## src/rtl/ads_pkg.sv

```systemverilog
// Shared definitions for the ADS-style SPI frame responder.
package ads_pkg;

   localparam int ADS_WORD_W = 24;
   localparam logic [3:0] ADS_HDR = 4'hC;
   localparam int ADS_STALE_BIT = 16;

   typedef enum logic [1:0] {
      IDLE,
      ARMED,
      SHIFT
   } ads_state_e;

endpackage

```

## src/rtl/ads_sync_edge.sv

```systemverilog
// Multi-flop synchronizer for an asynchronous input, followed by an edge-detect register.
module ads_sync_edge #(
   parameter int   STAGES  = 2,
   parameter logic RST_VAL = 1'b0
) (
   input  logic clk,
   input  logic rst,
   input  logic async_i,
   output logic level_o,
   output logic rise_o,
   output logic fall_o
);

   logic [STAGES-1:0] sync_q;
   logic              prev_q;

   always_ff @(posedge clk) begin
      if (rst) begin
         sync_q <= {STAGES{RST_VAL}};
         prev_q <= RST_VAL;
      end else begin
         sync_q <= {sync_q[STAGES-2:0], async_i};
         prev_q <= sync_q[STAGES-1];
      end
   end

   assign level_o = sync_q[STAGES-1];
   assign rise_o  = sync_q[STAGES-1] & ~prev_q;
   assign fall_o  = ~sync_q[STAGES-1] & prev_q;

endmodule

```

## src/rtl/ads_frame_responder.sv

```systemverilog
// ADC-side responder: paces frames with DRDY and shifts status plus channel samples out on MISO.
//
// state | meaning
// IDLE  | no frame pending, MISO held low
// ARMED | frame built, DRDY low, waiting for first SCLK rise
// SHIFT | frame being clocked out, ends on CS rising edge
module ads_frame_responder
   import ads_pkg::*;
#(
   parameter int N_CH        = 8,
   parameter int FRAME_DIV   = 50000,
   parameter int SYNC_STAGES = 2
) (
   input  logic                  clk_50m,
   input  logic                  rst,
   input  logic [ADS_WORD_W-1:0] sample_data,
   input  logic                  sample_valid,
   output logic                  sample_ready,
   input  logic                  ads_sclk,
   input  logic                  ads_cs_n,
   output logic                  ads_drdy_n,
   output logic                  ads_miso,
   output logic [7:0]            frame_id,
   output logic                  overrun,
   output logic                  stale,
   input  logic                  clr_flags
);

   localparam int FRAME_W = ADS_WORD_W * (N_CH + 1);
   localparam int SLOT_W  = $clog2(N_CH + 1);
   localparam int BIT_W   = $clog2(FRAME_W + 1);
   localparam int TMR_W   = $clog2(FRAME_DIV);

   ads_state_e state_q, state_d;
   logic [TMR_W-1:0]                   tmr_q;
   logic [N_CH-1:0][ADS_WORD_W-1:0]    buf_q;
   logic [N_CH-1:0][ADS_WORD_W-1:0]    chan_q, chan_d, chan_new;
   logic [SLOT_W-1:0]                  slot_q, slot_d;
   logic [FRAME_W-1:0]                 sr_q, sr_d;
   logic [BIT_W-1:0]                   bit_q, bit_d;
   logic [7:0]                         fid_q, fid_d;
   logic                               drdy_q, drdy_d, miso_q, miso_d;
   logic                               ovr_q, ovr_d, stale_q, stale_d;
   logic [ADS_WORD_W-1:0]              status_w;
   logic                               tick, full, accept, build;
   logic                               cs_sync, cs_rise, sclk_rise;
   logic                               sclk_lvl_unused, sclk_fall_unused, cs_fall_unused;

   ads_sync_edge #(.STAGES(SYNC_STAGES), .RST_VAL(1'b0)) u_sync_sclk (
      .clk(clk_50m), .rst(rst), .async_i(ads_sclk),
      .level_o(sclk_lvl_unused), .rise_o(sclk_rise), .fall_o(sclk_fall_unused)
   );

   ads_sync_edge #(.STAGES(SYNC_STAGES), .RST_VAL(1'b1)) u_sync_cs (
      .clk(clk_50m), .rst(rst), .async_i(ads_cs_n),
      .level_o(cs_sync), .rise_o(cs_rise), .fall_o(cs_fall_unused)
   );

   assign tick   = (tmr_q == TMR_W'(FRAME_DIV - 1));
   assign full   = (slot_q == SLOT_W'(N_CH));
   assign accept = sample_valid & sample_ready;

   always_ff @(posedge clk_50m) begin
      if (rst) begin
         tmr_q <= '0;
      end else if (tick) begin
         tmr_q <= '0;
      end else begin
         tmr_q <= tmr_q + TMR_W'(1);
      end
   end

   always_ff @(posedge clk_50m) begin
      for (int i = 0; i < N_CH; i++) begin
         if (rst) begin
            buf_q[i] <= '0;
         end else if (accept && slot_q == SLOT_W'(i)) begin
            buf_q[i] <= sample_data;
         end
      end
   end

   // Channel 0 sits in the most significant slot so it follows the status word.
   always_comb begin
      chan_new = '0;
      for (int i = 0; i < N_CH; i++) begin
         chan_new[N_CH-1-i] = buf_q[i];
      end
   end

   always_comb begin
      state_d  = state_q;
      slot_d   = slot_q;
      sr_d     = sr_q;
      chan_d   = chan_q;
      bit_d    = bit_q;
      fid_d    = fid_q;
      drdy_d   = drdy_q;
      miso_d   = miso_q;
      ovr_d    = ovr_q;
      stale_d  = stale_q;
      build    = 1'b0;
      status_w = '0;

      case (state_q)
         IDLE: begin
            if (tick) begin
               build   = 1'b1;
               drdy_d  = 1'b0;
               state_d = ARMED;
            end
         end
         ARMED: begin
            if (tick) begin
               build = 1'b1;
               ovr_d = 1'b1;
            end else if (sclk_rise && !cs_sync) begin
               drdy_d  = 1'b1;
               miso_d  = sr_q[FRAME_W-1];
               sr_d    = sr_q << 1;
               bit_d   = BIT_W'(1);
               state_d = SHIFT;
            end
         end
         SHIFT: begin
            if (tick) begin
               ovr_d = 1'b1;
            end
            if (cs_rise) begin
               miso_d  = 1'b0;
               state_d = IDLE;
            end else if (sclk_rise && !cs_sync) begin
               if (bit_q < BIT_W'(FRAME_W)) begin
                  miso_d = sr_q[FRAME_W-1];
                  sr_d   = sr_q << 1;
                  bit_d  = bit_q + BIT_W'(1);
               end else begin
                  miso_d = 1'b0;
               end
            end
         end
         default: state_d = IDLE;
      endcase

      // An incomplete buffer repeats the previous channel data and flags the frame stale.
      if (build) begin
         status_w[ADS_WORD_W-1 -: 4] = ADS_HDR;
         status_w[ADS_STALE_BIT]     = ~full;
         status_w[7:0]               = fid_q + 8'd1;
         if (full) begin
            chan_d = chan_new;
            slot_d = '0;
         end else begin
            stale_d = 1'b1;
         end
         sr_d  = {status_w, chan_d};
         bit_d = '0;
         fid_d = fid_q + 8'd1;
      end

      if (accept) begin
         slot_d = slot_d + SLOT_W'(1);
      end

      if (clr_flags) begin
         ovr_d   = 1'b0;
         stale_d = 1'b0;
      end
   end

   always_ff @(posedge clk_50m) begin
      if (rst) begin
         state_q <= IDLE;
         slot_q  <= '0;
         sr_q    <= '0;
         chan_q  <= '0;
         bit_q   <= '0;
         fid_q   <= '0;
         drdy_q  <= 1'b1;
         miso_q  <= 1'b0;
         ovr_q   <= 1'b0;
         stale_q <= 1'b0;
      end else begin
         state_q <= state_d;
         slot_q  <= slot_d;
         sr_q    <= sr_d;
         chan_q  <= chan_d;
         bit_q   <= bit_d;
         fid_q   <= fid_d;
         drdy_q  <= drdy_d;
         miso_q  <= miso_d;
         ovr_q   <= ovr_d;
         stale_q <= stale_d;
      end
   end

   assign sample_ready = (slot_q < SLOT_W'(N_CH));
   assign ads_drdy_n   = drdy_q;
   assign ads_miso     = miso_q & ~cs_sync & (state_q != IDLE);
   assign frame_id     = fid_q;
   assign overrun      = ovr_q;
   assign stale        = stale_q;

endmodule
```

## config.mk

```make
export PLATFORM = ihp-sg13g2
export DESIGN_NAME = ads_frame_responder
export DESIGN_NICKNAME = d
export VERILOG_FILES = /design/src/rtl/ads_pkg.sv /design/src/rtl/ads_sync_edge.sv /design/src/rtl/ads_frame_responder.sv
export SDC_FILE = /design/constraint.sdc
export NUM_CORES = 1
export LEC_CHECK = 0
export BUFFER_PORTS_ARGS = -buffer_cell sg13g2_buf_2
export CAP_MARGIN = 20
export CORE_AREA = 20 20 372 375
export CTS_BUF_LIST = sg13g2_buf_4
export CTS_CLUSTER_DIAMETER = 40
export DETAILED_ROUTE_END_ITERATION = 10
export DIE_AREA = 0 0 392 395
export PLACE_DENSITY = 0.68
export SLEW_MARGIN = 0
export SYNTH_ARGS = -nofsm -noshare
export SYNTH_HDL_FRONTEND = slang
export SYNTH_HIERARCHICAL = 1
export SYNTH_SLANG_ARGS = --single-unit
```

## constraint.sdc

```tcl
create_clock -name clk_50m -period 1.7 [get_ports clk_50m]
set_input_delay 0 -clock clk_50m [delete_from_list [all_inputs] [get_ports clk_50m]]
set_output_delay 0 -clock clk_50m [all_outputs]
set_load 0.005 [all_outputs]
```

==> metrics.log, run 1 <==
INFO  metric finalHoldViolations = 0
INFO  metric io_buffer_count = 42
INFO  metric worst_pin_slew = 0.476 ns
INFO  metric synth.yosys.warnings = 5
INFO  metric grt.total_usage = 0.0955
INFO  metric fp.dieW = 392 um
INFO  metric finalClockSkew = 0.0442 ns
INFO  metric max_freq = 629 MHz
INFO  metric drt_first_pass_iters = 5
INFO  metric clock_path_buffers = 4
INFO  metric finalWirelength = 114000 um
INFO  metric htree_num_levels = 5
INFO  metric tapCellCount = 0
INFO  metric report.final.slew_viol_count = 0
INFO  metric cp.arrival = 2.04 ns
INFO  metric run_status = complete, but fails checks
INFO  metric globalRoutemetal3Util = 0.156
INFO  metric cts-buffers-inserted = 183
INFO  metric drt_drc_violations_left = 0
INFO  metric drive_gt1_frac = 0.167
INFO  metric number_of_antenna_violations_at_the_first_check_in_global_routing = 2
INFO  metric average_detailed_routed_wire_length_per_instance = 25.1 um
INFO  metric placeableCoreArea = 0.124 sq mm
INFO  metric layout.cells.non_filler = 4521
INFO  metric setup_repair_after_global_routing_missed_its_margin = false
INFO  metric cp_capture_type = flip-flop
INFO  metric timing.final.crit_period = 1.59 ns
INFO  metric grt_pass1_wl = 177000 um
INFO  metric pin_count = 43
INFO  metric place_inst = 4189
INFO  metric critical_path_peak_fanout = 8
INFO  metric layout_worst_path_cycle_share = 0.936
INFO  metric placed_cell_area = 0.0657 sq mm
INFO  metric syn_area_per_cell = 18.1 sq um
INFO  metric fin_area = 0.0701 sq mm
INFO  metric via_count = 24500
INFO  metric syn-cell-area = 0.0613 sq mm
INFO  metric nets = 4459
INFO  metric hpwl = 82600 um
INFO  metric drtIter0Drc = 1174
INFO  metric area.growth.synth_to_final = 14.4%
INFO  metric cellPowerDensity = 435 mW/mm^2
INFO  metric timing.final.setup_violations = 0
INFO  metric fanout_violations = 1
INFO  metric max-cap-violations = 0
INFO  metric globalplace.congestion = 0.474
INFO  metric first_global_vias = 25600
INFO  metric globalRoutemetal2Util = 0.232
INFO  metric slew_headroom = 0.810
INFO  metric grt_start_max_net_pins = 17
INFO  metric power.static_leakage = 3680 nW
INFO  metric initial_utilization = 0.495
INFO  metric final.setup.tns = 0 ns
INFO  metric grt_busiest_layer = Metal2
INFO  metric final_core_density = 0.567
INFO  metric critical_path_class = flip-flop to flip-flop
INFO  metric worst_setup_hold_path_clk_slew = 0.05 ns
INFO  metric overflow = 0
INFO  metric post_synth_inst_count = 3391
INFO  metric clk_latency = 0.62 ns
INFO  metric route.antenna.remaining_nets = 0
INFO  metric clockRootBuffer = buf_4
INFO  metric tritoncts = done
INFO  metric setup_crit_start_kind = flip-flop
INFO  metric postLayoutSetupSlackWorst = 0.109 ns
INFO  metric min_path_type = input pin to flip-flop
INFO  metric report.power.total = 30.5 mW
INFO  metric failed_checks = max-fanout violations
INFO  metric die_h = 395 um
INFO  metric cts_sinks = 648
INFO  metric ir_worst_vdd = 14300 uV
INFO  metric die_area = 0.155 sq mm
INFO  metric num_rows = 93
INFO  metric hold_ws = 0.0666 ns
INFO  metric crit_required = 2.15 ns
INFO  metric placement.setup.worst_slack = -0.278 ns
INFO  metric global_route.usage.metal4 = 0.000626
INFO  metric antenna_cells = 0
INFO  metric viasPerCell = 5.43
worst max-delay path: stages (launching register included):
cell and delay (ns):
dfrbpq_1 0.24, inv_2 0.09, nor4_2 0.26, buf_2 0.22
buf_2 0.19, buf_8 0.13, mux2_1 0.16, o21ai_1 0.11
a21oi_1 0.06
final timing paths:
| path | slack (ns) | cells past startpoint | to | from |
|---|---|---|---|---|
| setup / recovery | 0.11 | 8 | sr_q[12] | slot_q[3] |
| setup reg to reg | 0.11 | 8 | sr_q[12] | slot_q[3] |
| hold / removal | 0.07 | 4 | buf_q[113] | sample_data[17] |
| hold reg to reg | 0.27 | 1 | u_sync_sclk/sync_q[1] | u_sync_sclk/sync_q[0] |
sequential cells by signal, indices dropped and copies added (netlist names), 4 cells and up:
register / flops
sr_q: 216
frame_id: 8
tmr_q: 16
chan_q: 192
buf_q: 192
slot_q: 4
bit_q: 8
final cells by class:
class,instances,area [sq um]
flip-flops and latches,648,31700
clock buffers,189,2740
tie cells,648,4700
repair buffers,521,5310
clock inverters,88,748
fillers,6702,53600
inverters,214,1170
multi-input cells,2213,23700
cell usage in the layout, fill, tap and decap left out, drive strengths merged:
cell         instances
or4                  1
xor2                16
a221oi               5
xnor2               15
or3                  4
o21ai              208
tiehi              648
nor3                11
a22oi                1
nand2b               9
nor2b                9
or2                  9
nand3               12
nor2                50
and2                 5
nor4                 3
a21oi              619
buf                658
nand3b               3
inv                302
nand4                5
mux2               394
dfrbpq             648
nand2              824
and3                 1
and4                 4
dlygate4sd3         52
a21o                 5
layer usage:
| metal | up-vias | wire, um | part of all wire |
|---|---|---|---|
| Metal1 | 13300 | - | - |
| Metal3 | 302 | 51400 | 0.45 |
| Metal2 | 11000 | 60100 | 0.53 |
| Metal5 | - | 64 | 0.00056 |
| Metal4 | 4 | 2160 | 0.019 |
power by group:
| part | total [mW] | switching (mW) | internal (mW) |
|---|---|---|---|
| combinational | 0.865 | 0.631 | 0.233 |
| sequential | 20.7 | 0.0622 | 20.7 |
| clock | 8.88 | 4.45 | 4.43 |
what timing repair did:
item / in CTS / in global routing
pin swaps: 1 / 2
setup buffers: 2 / 2
setup endpoints to repair: 218 / 166
gates resized for setup: 2 / 6
hold buffers: 46 / 6
cloned: 0 / 0
endpoints found under the hold margin: 258 / 18
Power figures use the tool's default switching activity.
==> inputs of run 2 (changes only) <==
--- a/config.mk
+++ b/config.mk
@@ -7,12 +7,14 @@
 export LEC_CHECK = 0
 export BUFFER_PORTS_ARGS = -buffer_cell sg13g2_buf_2
 export CAP_MARGIN = 20
+export CELL_PAD_IN_SITES_DETAIL_PLACEMENT = 1
+export CELL_PAD_IN_SITES_GLOBAL_PLACEMENT = 1
 export CORE_AREA = 20 20 372 375
 export CTS_BUF_LIST = sg13g2_buf_4
 export CTS_CLUSTER_DIAMETER = 40
 export DETAILED_ROUTE_END_ITERATION = 10
 export DIE_AREA = 0 0 392 395
-export PLACE_DENSITY = 0.68
+export PLACE_DENSITY_LB_ADDON = 0.1
 export SLEW_MARGIN = 0
 export SYNTH_ARGS = -nofsm -noshare
 export SYNTH_HDL_FRONTEND = slang
==> run 2 against run 1 <==
  * The flow still finishes with violations (max-fanout violations)
  * Wire length rose by 14%
  * Clock skew fell by 0.016 ns
  * Setup slack got worse by 0.023 ns
  * Final cell count rose by 0.46%
  * Combinational power barely moved
  * Via count rose by 2.6%
  * Non-clock buffer count rose by 4
  * Utilization rose by 0.13 points
  * Global-route usage rose by 1.3 points
  * Total power rose by 1.0%
==> metrics.log, run 2 (synthesis gave the netlist of run 1 again) <==
INFO  metric run_status = complete, but fails checks
INFO  metric failed_checks = max-fanout violations
INFO  metric grt.total_usage = 0.108 (+0.0129)
INFO  metric num_rows = 93 (unchanged)
INFO  metric cp_capture_type = flip-flop
INFO  metric area.growth.synth_to_final = 14.7%
INFO  metric io_buffer_count = 42 (unchanged)
INFO  metric drive_gt1_frac = 0.165 (-0.00143)
INFO  metric ir_worst_vdd = 20300 uV (+42%)
INFO  metric fp.dieW = 392 um (unchanged)
INFO  metric clock_path_buffers = 4 (unchanged)
INFO  metric report.final.slew_viol_count = 0 (unchanged)
INFO  metric nets = 4468 (+0.20%)
INFO  metric n_fill_cell = 8074 (+20%)
INFO  metric tapCellCount = 0 (unchanged)
INFO  metric first_global_vias = 27300 (+6.7%)
INFO  metric antenna_cells = 0 (unchanged)
INFO  metric clk_latency = 0.62 ns (about the same)
INFO  metric setup_repair_after_global_routing_missed_its_margin = false
INFO  metric placed_cell_area = 0.0658 sq mm (+0.21%)
INFO  metric drt_drc_violations_left = 0 (unchanged)
INFO  metric max-cap-violations = 0 (unchanged)
INFO  metric place_inst = 4205 (+0.38%)
INFO  metric grt_pass1_wl = 199000 um (+13%)
INFO  metric globalplace.congestion = 0.467 (-1.5%)
INFO  metric worst_setup_hold_path_clk_slew = 0.05 ns (about the same)
INFO  metric grt_start_max_net_pins = 17 (unchanged)
INFO  metric cellPowerDensity = 438 mW/mm^2 (+0.81%)
INFO  metric finalWirelength = 130000 um (+14%)
INFO  metric route.antenna.remaining_nets = 0 (unchanged)
INFO  metric die_h = 395 um (unchanged)
INFO  metric timing.final.crit_period = 1.61 ns (+0.0233 ns)
INFO  metric crit_required = 2.19 ns (+0.04 ns)
INFO  metric drtIter0Drc = 1207 (+2.8%)
INFO  metric final.setup.tns = 0 ns (unchanged)
INFO  metric finalHoldViolations = 0 (unchanged)
INFO  metric largest_registers = sr_q: 216 flops, buf_q: 192 flops, chan_q: 192 flops
INFO  metric final_core_density = 0.568 (+0.00135)
INFO  metric hpwl = 97900 um (+19%)
INFO  metric fanout_violations = 1 (unchanged)
INFO  metric hold_ws = 0.0911 ns (+0.0245 ns)
INFO  metric cts_sinks = 648 (unchanged)
INFO  metric initial_utilization = 0.495 (unchanged)
INFO  metric average_detailed_routed_wire_length_per_instance = 28.5 um (+13%)
INFO  metric most-common-layout-cells = tiehi, dfrbpq_1, nand2_1, a21oi_1, mux2_1
INFO  metric largest-register = sr_q
INFO  metric min_path_type = input pin to flip-flop
INFO  metric pin_count = 43 (unchanged)
INFO  metric sequential_cell_area = 0.0317 sq mm (about the same)
INFO  metric fin_area = 0.0702 sq mm (+0.24%)
INFO  metric largest_reg_flops = 216 (unchanged)
INFO  metric max_freq = 620 MHz (-1.4%)
INFO  metric multi_input_combinational_cell_area = 0.0237 sq mm (about the same)
INFO  metric cts-buffers-inserted = 188 (+2.7%)
INFO  metric critical_path_peak_fanout = 8 (unchanged)
INFO  metric cp.arrival = 2.10 ns (+0.06 ns)
INFO  metric placeableCoreArea = 0.124 sq mm (unchanged)
INFO  metric setup_crit_start_kind = flip-flop
INFO  metric drt_first_pass_iters = 4 (-1)
INFO  metric viasPerCell = 5.55 (+2.2%)
INFO  metric via_count = 25200 (+2.6%)
INFO  metric final_common_cell = tiehi
INFO  metric worst_pin_slew = 0.336 ns (-0.140 ns)
INFO  metric power.static_leakage = 3250 nW (-12%)
INFO  metric htree_num_levels = 5 (unchanged)
INFO  metric finalClockSkew = 0.0280 ns (-0.0162 ns)
INFO  metric timing.final.setup_violations = 0 (unchanged)
INFO  metric number_of_antenna_violations_at_the_first_check_in_global_routing = 1 (-1)
INFO  metric clockRootBuffer = buf_4
INFO  metric layout.cells.non_filler = 4542 (+0.46%)
INFO  metric critical_path_class = flip-flop to flip-flop
INFO  metric slew_headroom = 0.866 (+0.0559)
INFO  metric die_area = 0.155 sq mm (unchanged)
INFO  metric tritoncts = done
INFO  metric layout_worst_path_cycle_share = 0.949 (+0.0137)
INFO  metric overflow = 0 (unchanged)
[run 2: cell types whose count changed in the layout (fill, tap and decap cells not counted), sizes merged]
cell / previous run / this run
buf: 658 / 686
inv: 302 / 309
dlygate4sd3: 52 / 38
[run 2: final timing paths]
path | from | cells past startpoint | to | slack (ns)
setup / recovery | slot_q[0] | 7 | stale | 0.09
hold / removal | sample_data[2] | 4 | buf_q[74] | 0.09
setup reg to reg | slot_q[0] | 7 | stale | 0.09
hold reg to reg | u_sync_sclk/sync_q[0] | 1 | u_sync_sclk/sync_q[1] | 0.26
[run 2: metrics by stage]
| stage | power [mW] | worst slack (ns) |
|---|---|---|
| 2_1_floorplan | 21.5 | 0.314 |
| 3_3_place_gp | 21.8 | 0.0400 |
| 3_5_place_dp | 21.8 | -0.0216 |
| 4_1_cts | 30.8 | 0.00363 |
| 5_1_grt | 31.6 | 0.00359 |
| 6_report | 30.8 | 0.0861 |
[run 2: layout make-up]
class | instances | share of cell area
sequential | 648 | 0.452
multi-input combinational | 2213 | 0.337
timing repair buffer | 525 | 0.0753
tie | 648 | 0.0669
clock buffer | 199 | 0.0411
inverter | 214 | 0.0166
clock inverter | 95 | 0.0111
[run 2: timing repair]
action | 4_1_cts | 5_1_grt
hold buffers | 35 | 3
endpoints found under the setup margin | 19 | 161
pin swaps | 1 | 4
cloned | 0 | 0
endpoints found under the hold margin | 239 | 22
setup buffers | 1 | 4
gates resized for setup | 0 | 28
[run 2: where the power goes]
part / internal, mW / total, mW / switching (mW)
clock: 4.65 / 9.20 / 4.55
combinational: 0.203 / 0.862 / 0.658
sequential: 20.7 / 20.7 / 0.0633
[run 2: critical path, cell delays in order (launching register included)]
cell,delay [ns]
dfrbpq_1,0.25
nor2_2,0.13
nand3b_1,0.21
buf_1,0.19
buf_2,0.19
a21oi_1,0.10
nor3_1,0.04
dlygate4sd3_1,0.37
[run 2: routing by layer]
metal,GRT usage,wire (um),vias up
Metal1,-,-,13300
Metal2,0.271,71200,11600
Metal3,0.172,56200,293
Metal4,0.000899,2130,4
Metal5,0,18,-
==> inputs of run 3 (changes only) <==
--- a/config.mk
+++ b/config.mk
@@ -9,11 +9,11 @@
 export CAP_MARGIN = 20
 export CELL_PAD_IN_SITES_DETAIL_PLACEMENT = 1
 export CELL_PAD_IN_SITES_GLOBAL_PLACEMENT = 1
-export CORE_AREA = 20 20 372 375
+export CORE_AREA = 20 20 362 365
 export CTS_BUF_LIST = sg13g2_buf_4
 export CTS_CLUSTER_DIAMETER = 40
 export DETAILED_ROUTE_END_ITERATION = 10
-export DIE_AREA = 0 0 392 395
+export DIE_AREA = 0 0 382 385
 export PLACE_DENSITY_LB_ADDON = 0.1
 export SLEW_MARGIN = 0
 export SYNTH_ARGS = -nofsm -noshare
==> run 3 against run 2 <==
  * The run still ends with max-fanout violations unresolved
  * Die area shrank 5.0%
  * Clock skew grew 0.0070 ns
  * Register-to-register slack is essentially flat
  * Design area shrank 0.60%
  * Sequential share of layout area grew 0.27 points
  * Wire length shrank 0.36%
  * Utilization grew 3.3 points
  * Total power shrank 0.97%
  * Fmax shrank 0.39%
  * Critical path depth grew 2
  * Sequential power is essentially flat
  * Critical endpoint is now sr_q[32]
  * Largest cell class unchanged
  * Largest power group unchanged
  * Highest routed layer unchanged
==> metrics.log, run 3 (synthesis gave the netlist of run 1 again) <==
INFO  metric num_rows = 90 (-3.2%)
INFO  metric critical_path_class = flip-flop to flip-flop
INFO  metric hold_ws = 0.0750 ns (-0.0161 ns)
INFO  metric timing.final.crit_period = 1.62 ns (+0.00631 ns)
INFO  metric critical_path_peak_fanout = 8 (unchanged)
INFO  metric drt_drc_violations_left = 0 (unchanged)
INFO  metric report.power.total = 30.5 mW (-0.97%)
INFO  metric number_of_antenna_violations_at_the_first_check_in_global_routing = 1 (unchanged)
INFO  metric cp_capture_type = flip-flop
INFO  metric n_fill_cell = 7590 (-6.0%)
INFO  metric placeableCoreArea = 0.116 sq mm (-6.0%)
INFO  metric multi_input_combinational_cell_area = 0.0237 sq mm (about the same)
INFO  metric worst_setup_hold_path_clk_slew = 0.04 ns (about the same)
INFO  metric cts_sinks = 648 (unchanged)
INFO  metric failed_checks = max-fanout violations
INFO  metric finalHoldViolations = 0 (unchanged)
INFO  metric grt.total_usage = 0.113 (+0.00443)
INFO  metric drt_first_pass_iters = 5 (+1)
INFO  metric clock_path_buffers = 4 (unchanged)
INFO  metric postLayoutSetupSlackWorst = 0.0797 ns (-0.00631 ns)
INFO  metric io_buffer_count = 42 (unchanged)
INFO  metric largest_reg_flops = 216 (unchanged)
INFO  metric viasPerCell = 5.58 (+0.62%)
INFO  metric die_h = 385 um (-2.5%)
INFO  metric largest_registers = sr_q: 216 flops, buf_q: 192 flops, chan_q: 192 flops
INFO  metric area.growth.synth_to_final = 14.0%
INFO  metric die_area = 0.147 sq mm (-5.0%)
INFO  metric first_global_vias = 27000 (-1.3%)
INFO  metric max_freq = 617 MHz (-0.39%)
INFO  metric largest-register = sr_q
INFO  metric average_detailed_routed_wire_length_per_instance = 28.5 um (about the same)
INFO  metric finalClockSkew = 0.0350 ns (+0.00702 ns)
INFO  metric worst_pin_slew = 0.316 ns (-0.0193 ns)
INFO  metric placed_cell_area = 0.0656 sq mm (-0.39%)
INFO  metric final_core_density = 0.601 (+0.0326)
INFO  metric hpwl = 97800 um (about the same)
INFO  metric crit_required = 2.17 ns (-0.02 ns)
INFO  metric clk_latency = 0.62 ns (about the same)
INFO  metric pin_count = 43 (unchanged)
INFO  metric cts-buffers-inserted = 184 (-2.1%)
INFO  metric grt_start_max_net_pins = 17 (unchanged)
INFO  metric ir_worst_vdd = 18300 uV (-10%)
INFO  metric setup_crit_start_kind = flip-flop
INFO  metric cp.arrival = 2.09 ns (about the same)
INFO  metric fanout_violations = 1 (unchanged)
INFO  metric grt_pass1_wl = 198000 um (-0.74%)
INFO  metric most-common-layout-cells = tiehi, dfrbpq_1, nand2_1, a21oi_1, mux2_1
INFO  metric route.antenna.remaining_nets = 0 (unchanged)
INFO  metric layout_worst_path_cycle_share = 0.953 (+0.00371)
INFO  metric via_count = 25300 (+0.22%)
INFO  metric power.static_leakage = 2790 nW (-14%)
INFO  metric antenna_cells = 0 (unchanged)
INFO  metric tritoncts = done
INFO  metric fp.dieW = 382 um (-2.6%)
INFO  metric final_common_cell = tiehi
INFO  metric htree_num_levels = 5 (unchanged)
INFO  metric run_status = complete, but fails checks
INFO  metric globalplace.congestion = 0.480 (+2.6%)
INFO  metric min_path_type = input pin to flip-flop
INFO  metric report.final.slew_viol_count = 0 (unchanged)
INFO  metric clockRootBuffer = buf_4
INFO  metric placement.setup.worst_slack = -0.176 ns (-0.154 ns)
INFO  metric finalWirelength = 129000 um (-0.36%)
INFO  metric timing.final.setup_violations = 0 (unchanged)
INFO  metric overflow = 0 (unchanged)
INFO  metric tapCellCount = 0 (unchanged)
INFO  metric initial_utilization = 0.527 (+0.0316)
INFO  metric fin_area = 0.0698 sq mm (-0.60%)
INFO  metric drtIter0Drc = 1109 (-8.1%)
INFO  metric cellPowerDensity = 437 mW/mm^2 (-0.36%)
INFO  metric slew_headroom = 0.874 (+0.00768)
INFO  metric sequential_cell_area = 0.0317 sq mm (unchanged)
INFO  metric nets = 4460 (-0.18%)
INFO  metric drive_gt1_frac = 0.166 (+0.00110)
INFO  metric max-cap-violations = 0 (unchanged)
## run 3: cell type report
cell class,count,area share
Clock buffer,191,0.0397
Clock inverter,89,0.0102
Inverter,214,0.0167
Multi-Input combinational cell,2213,0.339
Sequential cell,648,0.455
Tie cell,648,0.0674
Timing Repair Buffer,521,0.0726
## run 3: per-layer routing
| metal | GRT usage | wire length (um) | vias to the layer above |
|---|---|---|---|
| Metal5 | 0 | 14 | - |
| Metal4 | 0.000715 | 1940 | 2 |
| Metal3 | 0.170 | 53700 | 321 |
| Metal2 | 0.294 | 73400 | 11700 |
| Metal1 | - | - | 13300 |
## run 3: repair_timing
item,4_1_cts,5_1_grt
hold endpoints to repair,281,17
hold buffers,33,7
endpoints found under the setup margin,13,134
pin swaps,1,4
gates resized for setup,4,19
setup buffers,1,9
## run 3: path summary, 6_finish.rpt
path,to,slack [ns],start,cells past startpoint
max,sr_q[32],0.08,tmr_q[13],9
min,buf_q[4],0.07,sample_data[4],4
max reg2reg,sr_q[32],0.08,tmr_q[13],9
min reg2reg,u_sync_sclk/sync_q[1],0.28,u_sync_sclk/sync_q[0],1
## run 3: report_power, final
group / internal, mW / switching, mW
Clock: 4.44 / 4.45
Combinational: 0.211 / 0.662
Sequential: 20.7 / 0.0642
## run 3: metrics by stage
stage,TNS [ns],cells
floorplan,0,4036
global placement,0,4192
detailed placement,-1.15,4194
CTS,0,4508
global route,-0.00369,4524
finish,0,4524
## run 3: worst max-delay path: stages (launching register included)
cell and delay, ns:
dfrbpq_1 0.24, or2_1 0.14, nor4_2 0.14, nand4_1 0.15
buf_2 0.13, buf_4 0.15, buf_1 0.11, buf_2 0.14
buf_1 0.17, a21oi_1 0.11
